File: config.mk
export PLATFORM = ihp-sg13g2
export DESIGN_NAME = prng_lcg_fifo_flat
export DESIGN_NICKNAME = d
export VERILOG_FILES = /design/src/rtl/prng_lcg_fifo_if.sv /design/src/rtl/prng_lcg_fifo.sv /design/src/flat_wrapper.sv
export SDC_FILE = /design/constraint.sdc
export NUM_CORES = 1
export LEC_CHECK = 0
export BUFFER_PORTS_ARGS = -buffer_cell sg13g2_buf_2
export CORE_MARGIN = 24
export CORE_UTILIZATION = 64
export CTS_BUF_LIST = sg13g2_buf_4
export CTS_CLUSTER_SIZE = 5
export DETAILED_ROUTE_END_ITERATION = 6
export GPL_TIMING_DRIVEN = 0
export PLACE_DENSITY = 0.86
export SLEW_MARGIN = 20
export SYNTH_ARGS = -nofsm -noshare
export SYNTH_HDL_FRONTEND = slang
export SYNTH_SLANG_ARGS = --single-unit
export TNS_END_PERCENT = 10
File: constraint.sdc
create_clock -name clk -period 5.47 [get_ports clk]
set_input_delay 1.094 -clock clk [delete_from_list [all_inputs] [get_ports clk]]
set_output_delay 1.094 -clock clk [all_outputs]
set_load 0.005 [all_outputs]
File: src/rtl/prng_lcg_fifo_if.sv
// prng_lcg_fifo_if: command and random-word handshake bundle.
// master drives cmd_*/rn_rdy; slave (the generator) drives the rest.
interface prng_lcg_fifo_if #(
    parameter int SEED_W = 32,
    parameter int OUT_W  = 15,
    parameter int DEPTH  = 4
);
    localparam int CNT_W = $clog2(DEPTH) + 1;

    logic              cmd_vld;
    logic [1:0]        cmd_typ;
    logic [SEED_W-1:0] cmd_dat;
    logic              cmd_rdy;
    logic              rn_vld;
    logic [OUT_W-1:0]  rn_dat;
    logic              rn_rdy;
    logic [CNT_W-1:0]  fifo_cnt;
    logic              busy;

    modport master (
        output cmd_vld, cmd_typ, cmd_dat, rn_rdy,
        input  cmd_rdy, rn_vld, rn_dat, fifo_cnt, busy
    );

    modport slave (
        input  cmd_vld, cmd_typ, cmd_dat, rn_rdy,
        output cmd_rdy, rn_vld, rn_dat, fifo_cnt, busy
    );
endinterface

File: src/rtl/prng_lcg_fifo.sv
// prng_lcg_fifo: LCG random generator feeding a show-ahead FIFO.
// Ports: clk, rst_b (async, active-low), bus (slave): cmd_* command
// port, rn_* pop handshake, fifo_cnt occupancy, busy step in flight.
module prng_lcg_fifo #(
    parameter int              SEED_W  = 32,
    parameter logic [SEED_W-1:0] MUL_A = SEED_W'(1103515245),
    parameter logic [SEED_W-1:0] INC_C = SEED_W'(12345),
    parameter int              OUT_LSB = 16,
    parameter int              OUT_W   = 15,
    parameter int              MUL_LAT = 1,
    parameter int              DEPTH   = 4
) (
    input logic             clk,
    input logic             rst_b,
    prng_lcg_fifo_if.slave  bus
);
    localparam int PW    = $clog2(DEPTH);
    localparam int CNT_W = PW + 1;
    localparam int LW    = (MUL_LAT > 1) ? $clog2(MUL_LAT) : 1;

    localparam logic [CNT_W-1:0] FULL    = CNT_W'(DEPTH);
    localparam logic [LW-1:0]    LAT_END = LW'(MUL_LAT - 1);

    localparam logic [1:0] C_HALT = 2'd0;
    localparam logic [1:0] C_RUN  = 2'd1;
    localparam logic [1:0] C_LOAD = 2'd2;

    typedef enum logic {IDLE, MUL} state_t;

    state_t            state;
    state_t            state_nxt;
    logic [SEED_W-1:0] seed;
    logic [SEED_W-1:0] prod;
    logic              run;
    logic [LW-1:0]     lat;
    logic [OUT_W-1:0]  mem [DEPTH];
    logic [PW-1:0]     wptr;
    logic [PW-1:0]     rptr;
    logic [CNT_W-1:0]  cnt;
    logic [OUT_W-1:0]  last;

    logic cmd_acc;
    logic empty_acc;
    logic pop;
    logic launch;
    logic push;

    assign cmd_acc   = bus.cmd_vld && bus.cmd_rdy;
    // LOAD (2) and FLUSH (3) both empty the FIFO.
    assign empty_acc = cmd_acc && bus.cmd_typ[1];
    // An accepted command takes priority over a pop.
    assign pop       = bus.rn_vld && bus.rn_rdy && !cmd_acc;

    assign bus.busy     = (state == MUL);
    assign bus.cmd_rdy  = (state != MUL);
    assign bus.rn_vld   = (cnt != '0);
    assign bus.fifo_cnt = cnt;
    // When empty the output holds the last head that was shown.
    assign bus.rn_dat   = bus.rn_vld ? mem[rptr] : last;

    always_ff @(posedge clk or negedge rst_b) begin
        if (!rst_b) state <= IDLE;
        else        state <= state_nxt;
    end

    always_comb begin
        state_nxt = state;
        launch    = 1'b0;
        push      = 1'b0;
        unique case (state)
            IDLE: begin
                if (run && cnt != FULL && !cmd_acc) begin
                    launch    = 1'b1;
                    state_nxt = MUL;
                end
            end
            MUL: begin
                if (lat == LAT_END) begin
                    push      = 1'b1;
                    state_nxt = IDLE;
                end
            end
            default: state_nxt = IDLE;
        endcase
    end

    // Product is captured at launch and held for MUL_LAT cycles,
    // giving the multiply that many cycles to settle or retime.
    always_ff @(posedge clk or negedge rst_b) begin
        if (!rst_b) begin
            lat  <= '0;
            prod <= '0;
            seed <= '0;
            run  <= 1'b0;
        end else begin
            if (launch)          lat <= '0;
            else if (state == MUL) lat <= lat + 1'b1;
            if (launch) prod <= seed * MUL_A + INC_C;
            if (cmd_acc && bus.cmd_typ == C_LOAD) seed <= bus.cmd_dat;
            else if (push)                        seed <= prod;
            if (cmd_acc && bus.cmd_typ == C_RUN)       run <= 1'b1;
            else if (cmd_acc && (bus.cmd_typ == C_HALT ||
                                 bus.cmd_typ == C_LOAD)) run <= 1'b0;
        end
    end

    always_ff @(posedge clk) begin
        if (push) mem[wptr] <= prod[OUT_LSB +: OUT_W];
    end

    always_ff @(posedge clk or negedge rst_b) begin
        if (!rst_b) begin
            wptr <= '0;
            rptr <= '0;
            cnt  <= '0;
            last <= '0;
        end else if (empty_acc) begin
            wptr <= '0;
            rptr <= '0;
            cnt  <= '0;
            if (cnt != '0) last <= mem[rptr];
        end else begin
            if (push) wptr <= wptr + 1'b1;
            if (pop) begin
                rptr <= rptr + 1'b1;
                last <= mem[rptr];
            end
            if (push && !pop)      cnt <= cnt + 1'b1;
            else if (pop && !push) cnt <= cnt - 1'b1;
        end
    end
endmodule
File: src/flat_wrapper.sv
// flat-port wrapper written by rule: the top's interface ports become plain ports
module prng_lcg_fifo_flat 
#(
    parameter int              SEED_W  = 32,
    parameter logic [SEED_W-1:0] MUL_A = SEED_W'(1103515245),
    parameter logic [SEED_W-1:0] INC_C = SEED_W'(12345),
    parameter int              OUT_LSB = 16,
    parameter int              OUT_W   = 15,
    parameter int              MUL_LAT = 1,
    parameter int              DEPTH   = 4
)
  (clk, rst_b, bus_cmd_vld, bus_cmd_typ, bus_cmd_dat, bus_rn_rdy, bus_cmd_rdy, bus_rn_vld, bus_rn_dat, bus_fifo_cnt, bus_busy);
  prng_lcg_fifo_if #(.SEED_W(SEED_W), .OUT_W(OUT_W), .DEPTH(DEPTH)) bus_i ();
  input logic clk;
  input logic rst_b;
  input wire logic [$bits(bus_i.cmd_vld)-1:0] bus_cmd_vld;
  input wire logic [$bits(bus_i.cmd_typ)-1:0] bus_cmd_typ;
  input wire logic [$bits(bus_i.cmd_dat)-1:0] bus_cmd_dat;
  input wire logic [$bits(bus_i.rn_rdy)-1:0] bus_rn_rdy;
  output wire logic [$bits(bus_i.cmd_rdy)-1:0] bus_cmd_rdy;
  output wire logic [$bits(bus_i.rn_vld)-1:0] bus_rn_vld;
  output wire logic [$bits(bus_i.rn_dat)-1:0] bus_rn_dat;
  output wire logic [$bits(bus_i.fifo_cnt)-1:0] bus_fifo_cnt;
  output wire logic [$bits(bus_i.busy)-1:0] bus_busy;
  assign bus_i.cmd_vld = bus_cmd_vld;
  assign bus_i.cmd_typ = bus_cmd_typ;
  assign bus_i.cmd_dat = bus_cmd_dat;
  assign bus_i.rn_rdy = bus_rn_rdy;
  assign bus_cmd_rdy = bus_i.cmd_rdy;
  assign bus_rn_vld = bus_i.rn_vld;
  assign bus_rn_dat = bus_i.rn_dat;
  assign bus_fifo_cnt = bus_i.fifo_cnt;
  assign bus_busy = bus_i.busy;
  prng_lcg_fifo #(.SEED_W(SEED_W), .MUL_A(MUL_A), .INC_C(INC_C), .OUT_LSB(OUT_LSB), .OUT_W(OUT_W), .MUL_LAT(MUL_LAT), .DEPTH(DEPTH)) u_core (.clk(clk), .rst_b(rst_b), .bus(bus_i));
endmodule
==> reports/qor.yml, run 1 <==
nWellTaps: 0
area_growth_pct: 9.35
grt_pass1_wl_um: 143000
hold_viol_final: 0
drcViolationCount: 0
diodes: 0
start_kind: "register"
dieArea_um2: 78600
min_to: "u_core.prod[7]$_DFFE_PN0P_"
cts_max_level: 5
cp_top_family: "buffers and inverters"
clk_pin_slew_ns: 0.04
drv_fanout: 1
slew_headroom_pct: 83.0
ys_warn_count: 1
min_period_over_period_pct: 96.7
critical_path.slowest_cell: "a221oi_1"
cts_sinks: 147
dp_hpwl_um: 78900
overflow: 0
worstPathRequired_ns: 5.74
max_freq_mhz: 189
die_w_um: 280
wl_per_cell_um: 30.8
gp_congestion: 0.617
ys_seq_elements: 147
drive_gt1_share_pct: 8.99
synth-main-ff-cell: "dfrbpq_1"
io_pins: 59
maxCapViolations: 0
crit_path_end_kind: "register"
timing.rr.end: "u_core.prod[29]$_DFFE_PN0P_"
r2r_start: "u_core.seed[2]$_DFFE_PN0P_"
slew_violations: 0
holdBufCountCts: 0
synthTopCellsByArea: "dfrbpq_1, xnor2_1, o21ai_1"
synth.distinct_cells: 41
cts.path.max_buffers: 3
ant_nets: 0
core_area_um2: 52700
vias: 22000
synth_top_area_cell: "dfrbpq_1"
viasPerCell: 6.99
status: "finished with violations"
drtIter0Drc: 2486
ys_seq_area_share_pct: 20.8
cts_made_buffers: 49
wl_um: 96800
cpPeakStageDelay_ns: 0.26
worstMarginPinSlew_ns: 0.427
hp-class: "reg2reg"
path_depth: 37
start_util_pct: 65.6
drt-pass1-iter-count: 5
grt.total_usage_pct: 15.7
grt_max_degree: 17
rr_worst_depth: 37
netlist_area_um2: 34600
ys_top_cells_by_count: "xnor2_1, nand2_1, o21ai_1, nor2_1, buf_1"
cpMostUsedCell: "buf_2"
final_cell_area_um2: 37800
regToRegSetupSlack_ns: 0.18
rows: 60
nets: 3175
violations: "fanout limit"
hp-start: "u_core.prod[7]$_DFFE_PN0P_"
cts_root_buffer: "buf_4"
clock_latency_ns: 0.41
cts_tree: "done"
die_height_um: 280
grt_pass1_vias: 20200
avgSynthCellArea_um2: 12.4
io_buffers: 57
crit_arrival_ns: 5.56
synth_top_area_share_pct: 20.8
antenna_found_initial: 0
min_period_ns: 5.29
synthCells: 2780
worstSetupPathType: "reg2reg"
fin_skew_ns: 0.0209
yosysMostFrequentCell: "xnor2_1"
path_max_fanout: 8
setup_viol: 0
crit_buf_inv: 16
placed_area_um2: 36700
min_path_cells: 2
-- state kept, by name, summed over array words and instances, names as in the netlist --
register and cells:
u_core.bus.busy 1, u_core.lat 1, u_core.bus.fifo_cnt 3, u_core.wptr 2, u_core.rptr 2, u_core.run 1, u_core.last 15, u_core.prod 31
u_core.mem 60, u_core.seed 31
-- stage by stage --
stage | cells | setup TNS [ns] | utilization [%] | hold slack (ns) | setup slack (ns)
2_1_floorplan | 2839 | 0 | - | 0.262 | 1.86
3_3_place_gp | 2896 | 0 | 67.4 | 0.271 | 0.865
3_5_place_dp | 3057 | -1.71 | 69.6 | 0.277 | -0.549
4_1_cts | 3125 | 0 | 71.2 | 0.289 | 0.00411
5_1_grt | 3148 | -0.0879 | 71.7 | 0.302 | -0.0574
6_report | 3148 | 0 | 71.7 | 0.291 | 0.180
-- worst max path at each step --
stage | startpoint | end | slack (ns)
2_1_floorplan | u_core.seed[8]$_DFFE_PN0P_ | u_core.prod[29]$_DFFE_PN0P_ | 1.86
3_3_place_gp | u_core.seed[3]$_DFFE_PN0P_ | u_core.prod[29]$_DFFE_PN0P_ | 0.87
3_5_place_dp | u_core.seed[2]$_DFFE_PN0P_ | u_core.prod[29]$_DFFE_PN0P_ | -0.55
4_1_cts | u_core.seed[2]$_DFFE_PN0P_ | u_core.prod[29]$_DFFE_PN0P_ | 0.004
5_1_grt | u_core.seed[2]$_DFFE_PN0P_ | u_core.prod[29]$_DFFE_PN0P_ | -0.06
6_report | u_core.seed[2]$_DFFE_PN0P_ | u_core.prod[29]$_DFFE_PN0P_ | 0.18
-- tightest hold or removal path, cell delays in order (launching register included) --
cell and delay, ns:
dfrbpq_1 0.18, nand2_1 0.04, o21ai_1 0.04
-- cell usage in the layout (no fill, tap or decap), types with 9 or more instances in the layout --
cell type | Yosys | routed
buf_1 | 202 | 350
xnor2_1 | 346 | 346
nand2_1 | 325 | 322
o21ai_1 | 287 | 287
nor2_1 | 230 | 228
a21oi_1 | 183 | 181
buf_2 | 59 | 154
dfrbpq_1 | 147 | 147
mux2_1 | 109 | 109
a22oi_1 | 106 | 106
nand3_1 | 93 | 93
xor2_1 | 92 | 92
inv_1 | 77 | 90
nand2b_1 | 87 | 87
buf_4 | 23 | 76
nor2b_1 | 74 | 74
a21o_1 | 66 | 66
tiehi | 1 | 60
and2_1 | 47 | 47
a221oi_1 | 41 | 41
nor3_1 | 38 | 38
or2_1 | 33 | 33
buf_8 | 19 | 19
mux4_1 | 15 | 15
nand4_1 | 15 | 15
nand3b_1 | 13 | 13
nand2_2 | 6 | 9
-- layer usage --
layer / track usage (%) / vias up / routed length (um)
Metal5: 0.450 / - / 1740
Metal4: 3.07 / 195 / 13300
Metal3: 24.6 / 1858 / 41200
Metal2: 36.3 / 9878 / 40700
Metal1: - / 10100 / -
-- repair_timing --
action	in CTS	in global routing
pin swaps	7	23
gates cloned	0	0
setup endpoints to repair	7	5
resized for setup	12	35
setup buffers	6	23
-- kinds of logic (layout without fill, tap and decap cells) --
group,Yosys count,after routing,synth area share [%]
muxes,124,124,7.38
other,1,60,0.0210
AOI/OAI and AO/OA,688,688,20.0
buffers and inverters,384,693,9.37
xor gates and xnor gates,438,438,18.4
DFF,147,147,20.8
and+or+nand+nor,998,998,24.0
-- area by class of cell --
cell class | count | area, um2
Tie cell | 60 | 435
Clock buffer | 49 | 711
Inverter | 81 | 455
Sequential cell | 147 | 7200
Multi-Input combinational cell | 2248 | 24100
Fill cell | 2585 | 14900
Timing Repair Buffer | 247 | 1990
Buffer | 303 | 2790
Clock inverter | 13 | 70.8
Power of run 1 is left out: the tool's default activity adds up to more than one toggle a clock period on the data nets, which glitch-free logic cannot reach.
==> inputs of run 2 (changes only) <==
--- a/config.mk
+++ b/config.mk
@@ -7,12 +7,12 @@
 export LEC_CHECK = 0
 export BUFFER_PORTS_ARGS = -buffer_cell sg13g2_buf_2
 export CORE_MARGIN = 24
-export CORE_UTILIZATION = 64
+export CORE_UTILIZATION = 60
 export CTS_BUF_LIST = sg13g2_buf_4
 export CTS_CLUSTER_SIZE = 5
 export DETAILED_ROUTE_END_ITERATION = 6
 export GPL_TIMING_DRIVEN = 0
-export PLACE_DENSITY = 0.86
+export PLACE_DENSITY = 0.85
 export SLEW_MARGIN = 20
 export SYNTH_ARGS = -nofsm -noshare
 export SYNTH_HDL_FRONTEND = slang
==> constraint.sdc (replaced) <==
create_clock -name clk -period 4.7 [get_ports clk]
set_input_delay 0.94 -clock clk [delete_from_list [all_inputs] [get_ports clk]]
set_output_delay 0.94 -clock clk [all_outputs]
set_load 0.005 [all_outputs]
==> run 2 against run 1 <==
Compared with the run above: the run ends with DRC, fanout limit, setup timing unresolved; sequential cell count stayed put; non-clock buffer count is 232 higher; die area is 5.5% higher; sequential share of layout area is 1.4 points lower; global-route usage is 0.84 points lower; first-iteration DRC count is 36% higher; cell count is 7.4% higher; critical path depth is 7 lower.
==> reports/qor.yml, run 2 (synthesis results as in run 1) <==
path_depth: 30  # was 37
min_period_over_period_pct: 104  # was 96.7%
rsz0062_at_grt: "yes"
grt_pass1_vias: 20900  # was 20200
cts_sinks: 147  # unchanged
critical_path.slowest_cell: "xnor2_1"  # was a221oi_1
nWellTaps: 0  # unchanged
start_util_pct: 61.5  # was 65.6%
min_period_ns: 4.89  # was 5.29 ns
cts_made_buffers: 49  # unchanged
drtIter0Drc: 3373  # was 2486
io_pins: 59  # unchanged
hold_viol_final: 0  # unchanged
final_core_util_pct: 72.6  # was 71.7%
viasPerCell: 7.20  # was 6.99
clock_latency_ns: 0.41  # about the same
worstSetupPathType: "reg2reg"  # unchanged
fin_skew_ns: 0.0198  # was 0.0209 ns
gp_congestion: 0.599  # was 0.617
start_kind: "register"  # unchanged
slew_headroom_pct: 82.4  # was 83.0%
drcViolationCount: 9  # was 0
slew_violations: 0  # unchanged
drt-pass1-iter-count: 7  # was 5
cp_top_family: "compound AO/OA/AOI/OAI gates"  # was buffers and inverters
status: "finished with violations"  # unchanged
area_growth_pct: 18.2  # was 9.35%
clk_pin_slew_ns: 0.04  # about the same
crit_arrival_ns: 5.16  # was 5.56 ns
path_max_fanout: 8  # unchanged
nets: 3407  # was 3175
nFillCells: 2400  # was 2585
overflow: 0  # unchanged
wl_um: 108000  # was 96800 um
tns_ns: -0.720  # was 0 ns
grt_pass1_wl_um: 147000  # was 143000 um
diodes: 0  # unchanged
largest_register: "u_core.mem"  # unchanged
r2r_start: "u_core.seed[0]$_DFFE_PN0P_"  # was u_core.seed[2]$_DFFE_PN0P_
worstMarginPinSlew_ns: 0.442  # was 0.427 ns
hp-start: "u_core.run$_DFFE_PN0P_"  # was u_core.prod[7]$_DFFE_PN0P_
violations: "DRC, fanout limit, setup timing"  # was fanout limit
die_w_um: 288  # was 280 um
drv_fanout: 1  # unchanged
vias: 24300  # was 22000
rr_worst_depth: 30  # was 37
cts.path.max_buffers: 3  # unchanged
rows: 62  # was 60
wl_per_cell_um: 32.0  # was 30.8 um
largest_register_ffs: 60  # unchanged
grt_max_degree: 17  # unchanged
reg_top3: "u_core.mem: 60 flops, u_core.prod: 31 flops, u_core.seed: 31 flops"  # unchanged
crit_path_end_kind: "register"  # unchanged
worstPathRequired_ns: 4.97  # was 5.74 ns
core_area_um2: 56200  # was 52700 um2
die_height_um: 288  # was 280 um
multi_input_area_um2: 24300  # was 24100 um2
layout_commonest_cell: "buf_1"  # unchanged
hp-class: "reg2reg"  # unchanged
max_freq_mhz: 204  # was 189 MHz
crit_start: "u_core.seed[0]$_DFFE_PN0P_"  # was u_core.seed[2]$_DFFE_PN0P_
setup_viol: 5  # was 0
ant_nets: 0  # unchanged
drive_gt1_share_pct: 11.5  # was 8.99%
cts_root_buffer: "buf_4"  # unchanged
dp_hpwl_um: 79100  # was 78900 um
cpPeakStageDelay_ns: 0.33  # was 0.26 ns
cpMostUsedCell: "xnor2_1"  # was buf_2
dieArea_um2: 83000  # was 78600 um2
cts_max_level: 5  # unchanged
maxCapViolations: 0  # unchanged
cts_tree: "done"  # unchanged
grt.total_usage_pct: 14.9  # was 15.7%
antenna_found_initial: 0  # unchanged
crit_buf_inv: 4  # was 16
register_area_um2: 7210  # was 7200 um2
min_path_cells: 2  # unchanged
layout_common_cells: "buf_1, xnor2_1, nand2_1"  # unchanged
setup_ws_ns: -0.195  # was 0.180 ns
io_buffers: 57  # unchanged
==> run 2: cell types whose count changed in the layout (fill, tap and decap cells not counted), moves of 9 or more <==
cell	before	now
a21oi_1	181	170
a21oi_2	7	18
buf_1	350	525
buf_16	0	11
buf_4	76	85
buf_8	19	62
nand2_1	322	312
nand2_2	9	19
nor2_1	228	219
nor2_2	4	13
==> run 2: final cells by class <==
cell class	count	area share (%)
multi-input cells	2248	59.6
flip-flops and latches	147	17.6
repair buffers	485	11.2
plain buffers	297	7.46
clock buffers	49	1.74
inverters	81	1.12
tie cells	60	1.07
clock inverters	13	0.173
==> run 2: per-stage QoR <==
step,setup WS [ns],std cells,instance area [um2],hold WS (ns)
2_1_floorplan,1.09,2839,35000,0.262
3_3_place_gp,0.152,2896,35500,0.273
3_5_place_dp,-1.29,3057,36700,0.276
4_1_cts,0.00162,3223,38700,0.287
5_1_grt,-0.301,3380,40900,0.309
6_report,-0.195,3380,40900,0.288
==> run 2: what timing repair did <==
action | CTS | global route
setup endpoints to repair | 15 | 7
resized for setup | 126 | 142
pin swaps | 62 | 110
setup buffers | 105 | 165
hold buffers | 0 | 0
==> run 2: final timing paths <==
path | endpoint | slack [ns]
worst max register to register | u_core.prod[29]$_DFFE_PN0P_ | -0.19
worst min register to register | u_core.run$_DFFE_PN0P_ | 0.29
worst max-delay path | u_core.prod[29]$_DFFE_PN0P_ | -0.19
max in group asynchronous | u_core.last[0]$_DFFE_PN0P_ | 3.03
min in group asynchronous | u_core.prod[22]$_DFFE_PN0P_ | 0.96
worst min-delay path | u_core.run$_DFFE_PN0P_ | 0.29
==> run 2: layer usage <==
| layer | global-route usage, % | wire [um] | vias to the layer above |
|---|---|---|---|
| Metal1 | - | - | 10600 |
| Metal2 | 34.7 | 43400 | 10800 |
| Metal3 | 22.7 | 43400 | 2594 |
| Metal4 | 2.98 | 18900 | 359 |
| Metal5 | 0.608 | 2520 | - |
==> run 2: tightest hold or removal path, stage by stage (launching register included) <==
cell      delay (ns)
dfrbpq_1        0.18
a21oi_1         0.05
nor2_1          0.03
Power of run 2 is left out for the same reason.
==> inputs of run 3 (changes only) <==
--- a/config.mk
+++ b/config.mk
@@ -5,14 +5,17 @@
 export SDC_FILE = /design/constraint.sdc
 export NUM_CORES = 1
 export LEC_CHECK = 0
+export ABC_AREA = 1
 export BUFFER_PORTS_ARGS = -buffer_cell sg13g2_buf_2
+export CELL_PAD_IN_SITES_DETAIL_PLACEMENT = 0
+export CELL_PAD_IN_SITES_GLOBAL_PLACEMENT = 1
 export CORE_MARGIN = 24
-export CORE_UTILIZATION = 60
+export CORE_UTILIZATION = 45
 export CTS_BUF_LIST = sg13g2_buf_4
 export CTS_CLUSTER_SIZE = 5
 export DETAILED_ROUTE_END_ITERATION = 6
 export GPL_TIMING_DRIVEN = 0
-export PLACE_DENSITY = 0.85
+export PLACE_DENSITY = 0.84
 export SLEW_MARGIN = 20
 export SYNTH_ARGS = -nofsm -noshare
 export SYNTH_HDL_FRONTEND = slang
==> run 3 against run 2 <==
Compared with the run above: the run ends with fanout limit unresolved; worst setup slack improved by 0.63 ns; via count is 38% lower; clock skew increased by 0.0031 ns; non-clock buffer count is 526 lower; synthesized cell count shrank 17%; maximum frequency rose by 15%; hold slack improved by 0.0026 ns; critical endpoint unchanged; largest cell class unchanged; highest routed layer is now Metal4.
==> reports/qor.yml, run 3 <==
slew_violations: 0  # unchanged
avgSynthCellArea_um2: 12.1  # was 12.4 um2
clk_pin_slew_ns: 0.07  # was 0.04 ns
cts_made_buffers: 49  # unchanged
area_growth_pct: 8.25  # was 18.2%
cts_root_buffer: "buf_4"  # unchanged
wl_metal2_um: 34800  # was 43400 um
cts.path.max_buffers: 3  # unchanged
grt.total_usage_pct: 9.63  # was 14.9%
io_buffers: 57  # unchanged
fin_skew_ns: 0.0229  # was 0.0198 ns
hold_viol_final: 0  # unchanged
synth.distinct_cells: 34  # was 41
cts_max_level: 5  # unchanged
drive_gt1_share_pct: 9.82  # was 11.5%
crit_buf_inv: 5  # was 4
slew_headroom_pct: 86.0  # was 82.4%
layout_commonest_cell: "nand2_1"  # was buf_1
dieArea_um2: 88200  # was 83000 um2
dp_hpwl_um: 54200  # was 79100 um
netlist_area_um2: 27900  # was 34600 um2
ys_seq_elements: 147  # unchanged
largest_register: "u_core.mem"  # unchanged
synth_top_area_share_pct: 25.8  # was 20.8%
status: "finished with violations"  # unchanged
drt-pass1-iter-count: 5  # was 7
grt_max_degree: 17  # unchanged
crit_path_end_kind: "register"  # unchanged
largest_register_ffs: 60  # unchanged
cpMostUsedCell: "nand2_2"  # was xnor2_1
io_pins: 59  # unchanged
cpPeakStageDelay_ns: 0.22  # was 0.33 ns
ant_nets: 0  # unchanged
path_max_fanout: 8  # unchanged
worstSetupPathType: "reg2reg"  # unchanged
nFillCells: 3770  # was 2400
start_util_pct: 45.6  # was 61.5%
crit_arrival_ns: 4.54  # was 5.16 ns
rows: 65  # was 62
die_w_um: 297  # was 288 um
setup_viol: 0  # was 5
grt_pass1_vias: 14800  # was 20900
antenna_found_initial: 0  # unchanged
synth-main-ff-cell: "dfrbpq_1"  # unchanged
wl_per_cell_um: 25.6  # was 32.0 um
viasPerCell: 5.95  # was 7.20
worstPathRequired_ns: 4.97  # about the same
synthCells: 2302  # was 2780
wl_metal4_um: 3880  # was 18900 um
ys_top_cells_by_count: "nand2_1, xnor2_1, inv_1, a21oi_1, o21ai_1"  # was xnor2_1, nand2_1, o21ai_1, nor2_1, buf_1
synth_top_area_cell: "dfrbpq_1"  # unchanged
drv_fanout: 1  # unchanged
nets: 2584  # was 3407
tns_ns: 0  # was -0.720 ns
grt_pass1_wl_um: 99400  # was 147000 um
clock_latency_ns: 0.41  # about the same
holdBufCountCts: 0  # unchanged
cts_sinks: 147  # unchanged
gp_congestion: 0.508  # was 0.599
synthTopCellsByArea: "dfrbpq_1, xnor2_1, nand2_1"  # was dfrbpq_1, xnor2_1, o21ai_1
max_freq_mhz: 234  # was 204 MHz
rsz0062_at_grt: "no"  # was yes
nWellTaps: 0  # unchanged
dr_wl_metal3_um: 26800  # was 43400 um
ys_seq_area_share_pct: 25.8  # was 20.8%
worstMarginPinSlew_ns: 0.351  # was 0.442 ns
drcViolationCount: 0  # was 9
diodes: 0  # unchanged
die_height_um: 297  # was 288 um
vias: 15200  # was 24300
cts_tree: "done"  # unchanged
hp-class: "reg2reg"  # unchanged
maxCapViolations: 0  # unchanged
start_kind: "register"  # unchanged
overflow: 0  # unchanged
yosysMostFrequentCell: "nand2_1"  # was xnor2_1
layout_common_cells: "nand2_1, xnor2_1, inv_1"  # was buf_1, xnor2_1, nand2_1
wl_um: 65500  # was 108000 um
setup_ws_ns: 0.432  # was -0.195 ns
min_period_ns: 4.27  # was 4.89 ns
reg_top3: "u_core.mem: 60 flops, u_core.prod: 31 flops, u_core.seed: 31 flops"  # unchanged
min_period_over_period_pct: 90.8  # was 104%
ys_warn_count: 1  # unchanged
critical_path.slowest_cell: "buf_1"  # was xnor2_1
drtIter0Drc: 864  # was 3373
cp_top_family: "XOR/XNOR gates"  # was compound AO/OA/AOI/OAI gates
place_ws_ns: 0.298  # was -1.29 ns
violations: "fanout limit"  # was DRC, fanout limit, setup timing
core_area_um2: 61100  # was 56200 um2
[run 3: timing repair]
item / CTS / global route
resized for setup: 0 / 4
endpoints found under the setup margin: 0 / 4
setup buffers: 0 / 3
[run 3: final cells by class]
| type | instances | area (um2) | area share, % |
|---|---|---|---|
| sequential | 147 | 7200 | 23.9 |
| clock buffer | 49 | 711 | 2.36 |
| buffer | 122 | 1340 | 4.45 |
| clock inverter | 13 | 70.8 | 0.234 |
| multi-input combinational | 1778 | 17900 | 59.2 |
| tie | 60 | 435 | 1.44 |
| timing repair buffer | 134 | 1090 | 3.61 |
| inverter | 254 | 1450 | 4.79 |
[run 3: tightest hold or removal path, stage by stage (launching register included)]
cell and delay [ns]:
dfrbpq_1 0.18, nand2_1 0.04, o21ai_1 0.04
[run 3: path summary, 6_finish.rpt]
check                      slack [ns]                        start                     endpoint  depth (start not counted)
max reg2reg                      0.43  u_core.seed[11]$_DFFE_PN0P_  u_core.prod[29]$_DFFE_PN0P_                         37
min                              0.29   u_core.mem[2][9]$_DFFE_PP_   u_core.mem[2][9]$_DFFE_PP_                          2
max in group asynchronous        3.01                        rst_b   u_core.prod[3]$_DFFE_PN0P_                          5
min reg2reg                      0.29   u_core.mem[2][9]$_DFFE_PP_   u_core.mem[2][9]$_DFFE_PP_                          2
min in group asynchronous        1.16                        rst_b  u_core.seed[28]$_DFFE_PN0P_                          3
max                              0.43  u_core.seed[11]$_DFFE_PN0P_  u_core.prod[29]$_DFFE_PN0P_                         37
[run 3: kinds of logic after synthesis]
logic type	count (synthesis)	share of synthesized area [%]
AO/OA/AOI/OAI	472	16.2
XOR/XNOR	417	21.7
buffers and inverters	376	10.0
flip-flops	147	25.8
multiplexers	1	0.0651
other	1	0.0260
AND/OR/NAND/NOR	888	26.2
[run 3: routing by layer]
| layer | GRT usage [%] | share of wire (%) |
|---|---|---|
| Metal2 | 24.5 | 53 |
| Metal5 | 0 | 0 |
| Metal4 | 0.801 | 5.9 |
| Metal3 | 14.4 | 41 |
[run 3: stage by stage]
step | std cells | hold WS [ns] | area, um2 | util, %
floorplan | 2361 | 0.266 | 28300 | -
finish | 2557 | 0.291 | 30200 | 49.4
detailed placement | 2492 | 0.279 | 29400 | 48.1
global placement | 2418 | 0.276 | 28800 | 47.2
CTS | 2554 | 0.291 | 30100 | 49.3
global route | 2557 | 0.304 | 30200 | 49.4
Power of run 3 is left out for the same reason.
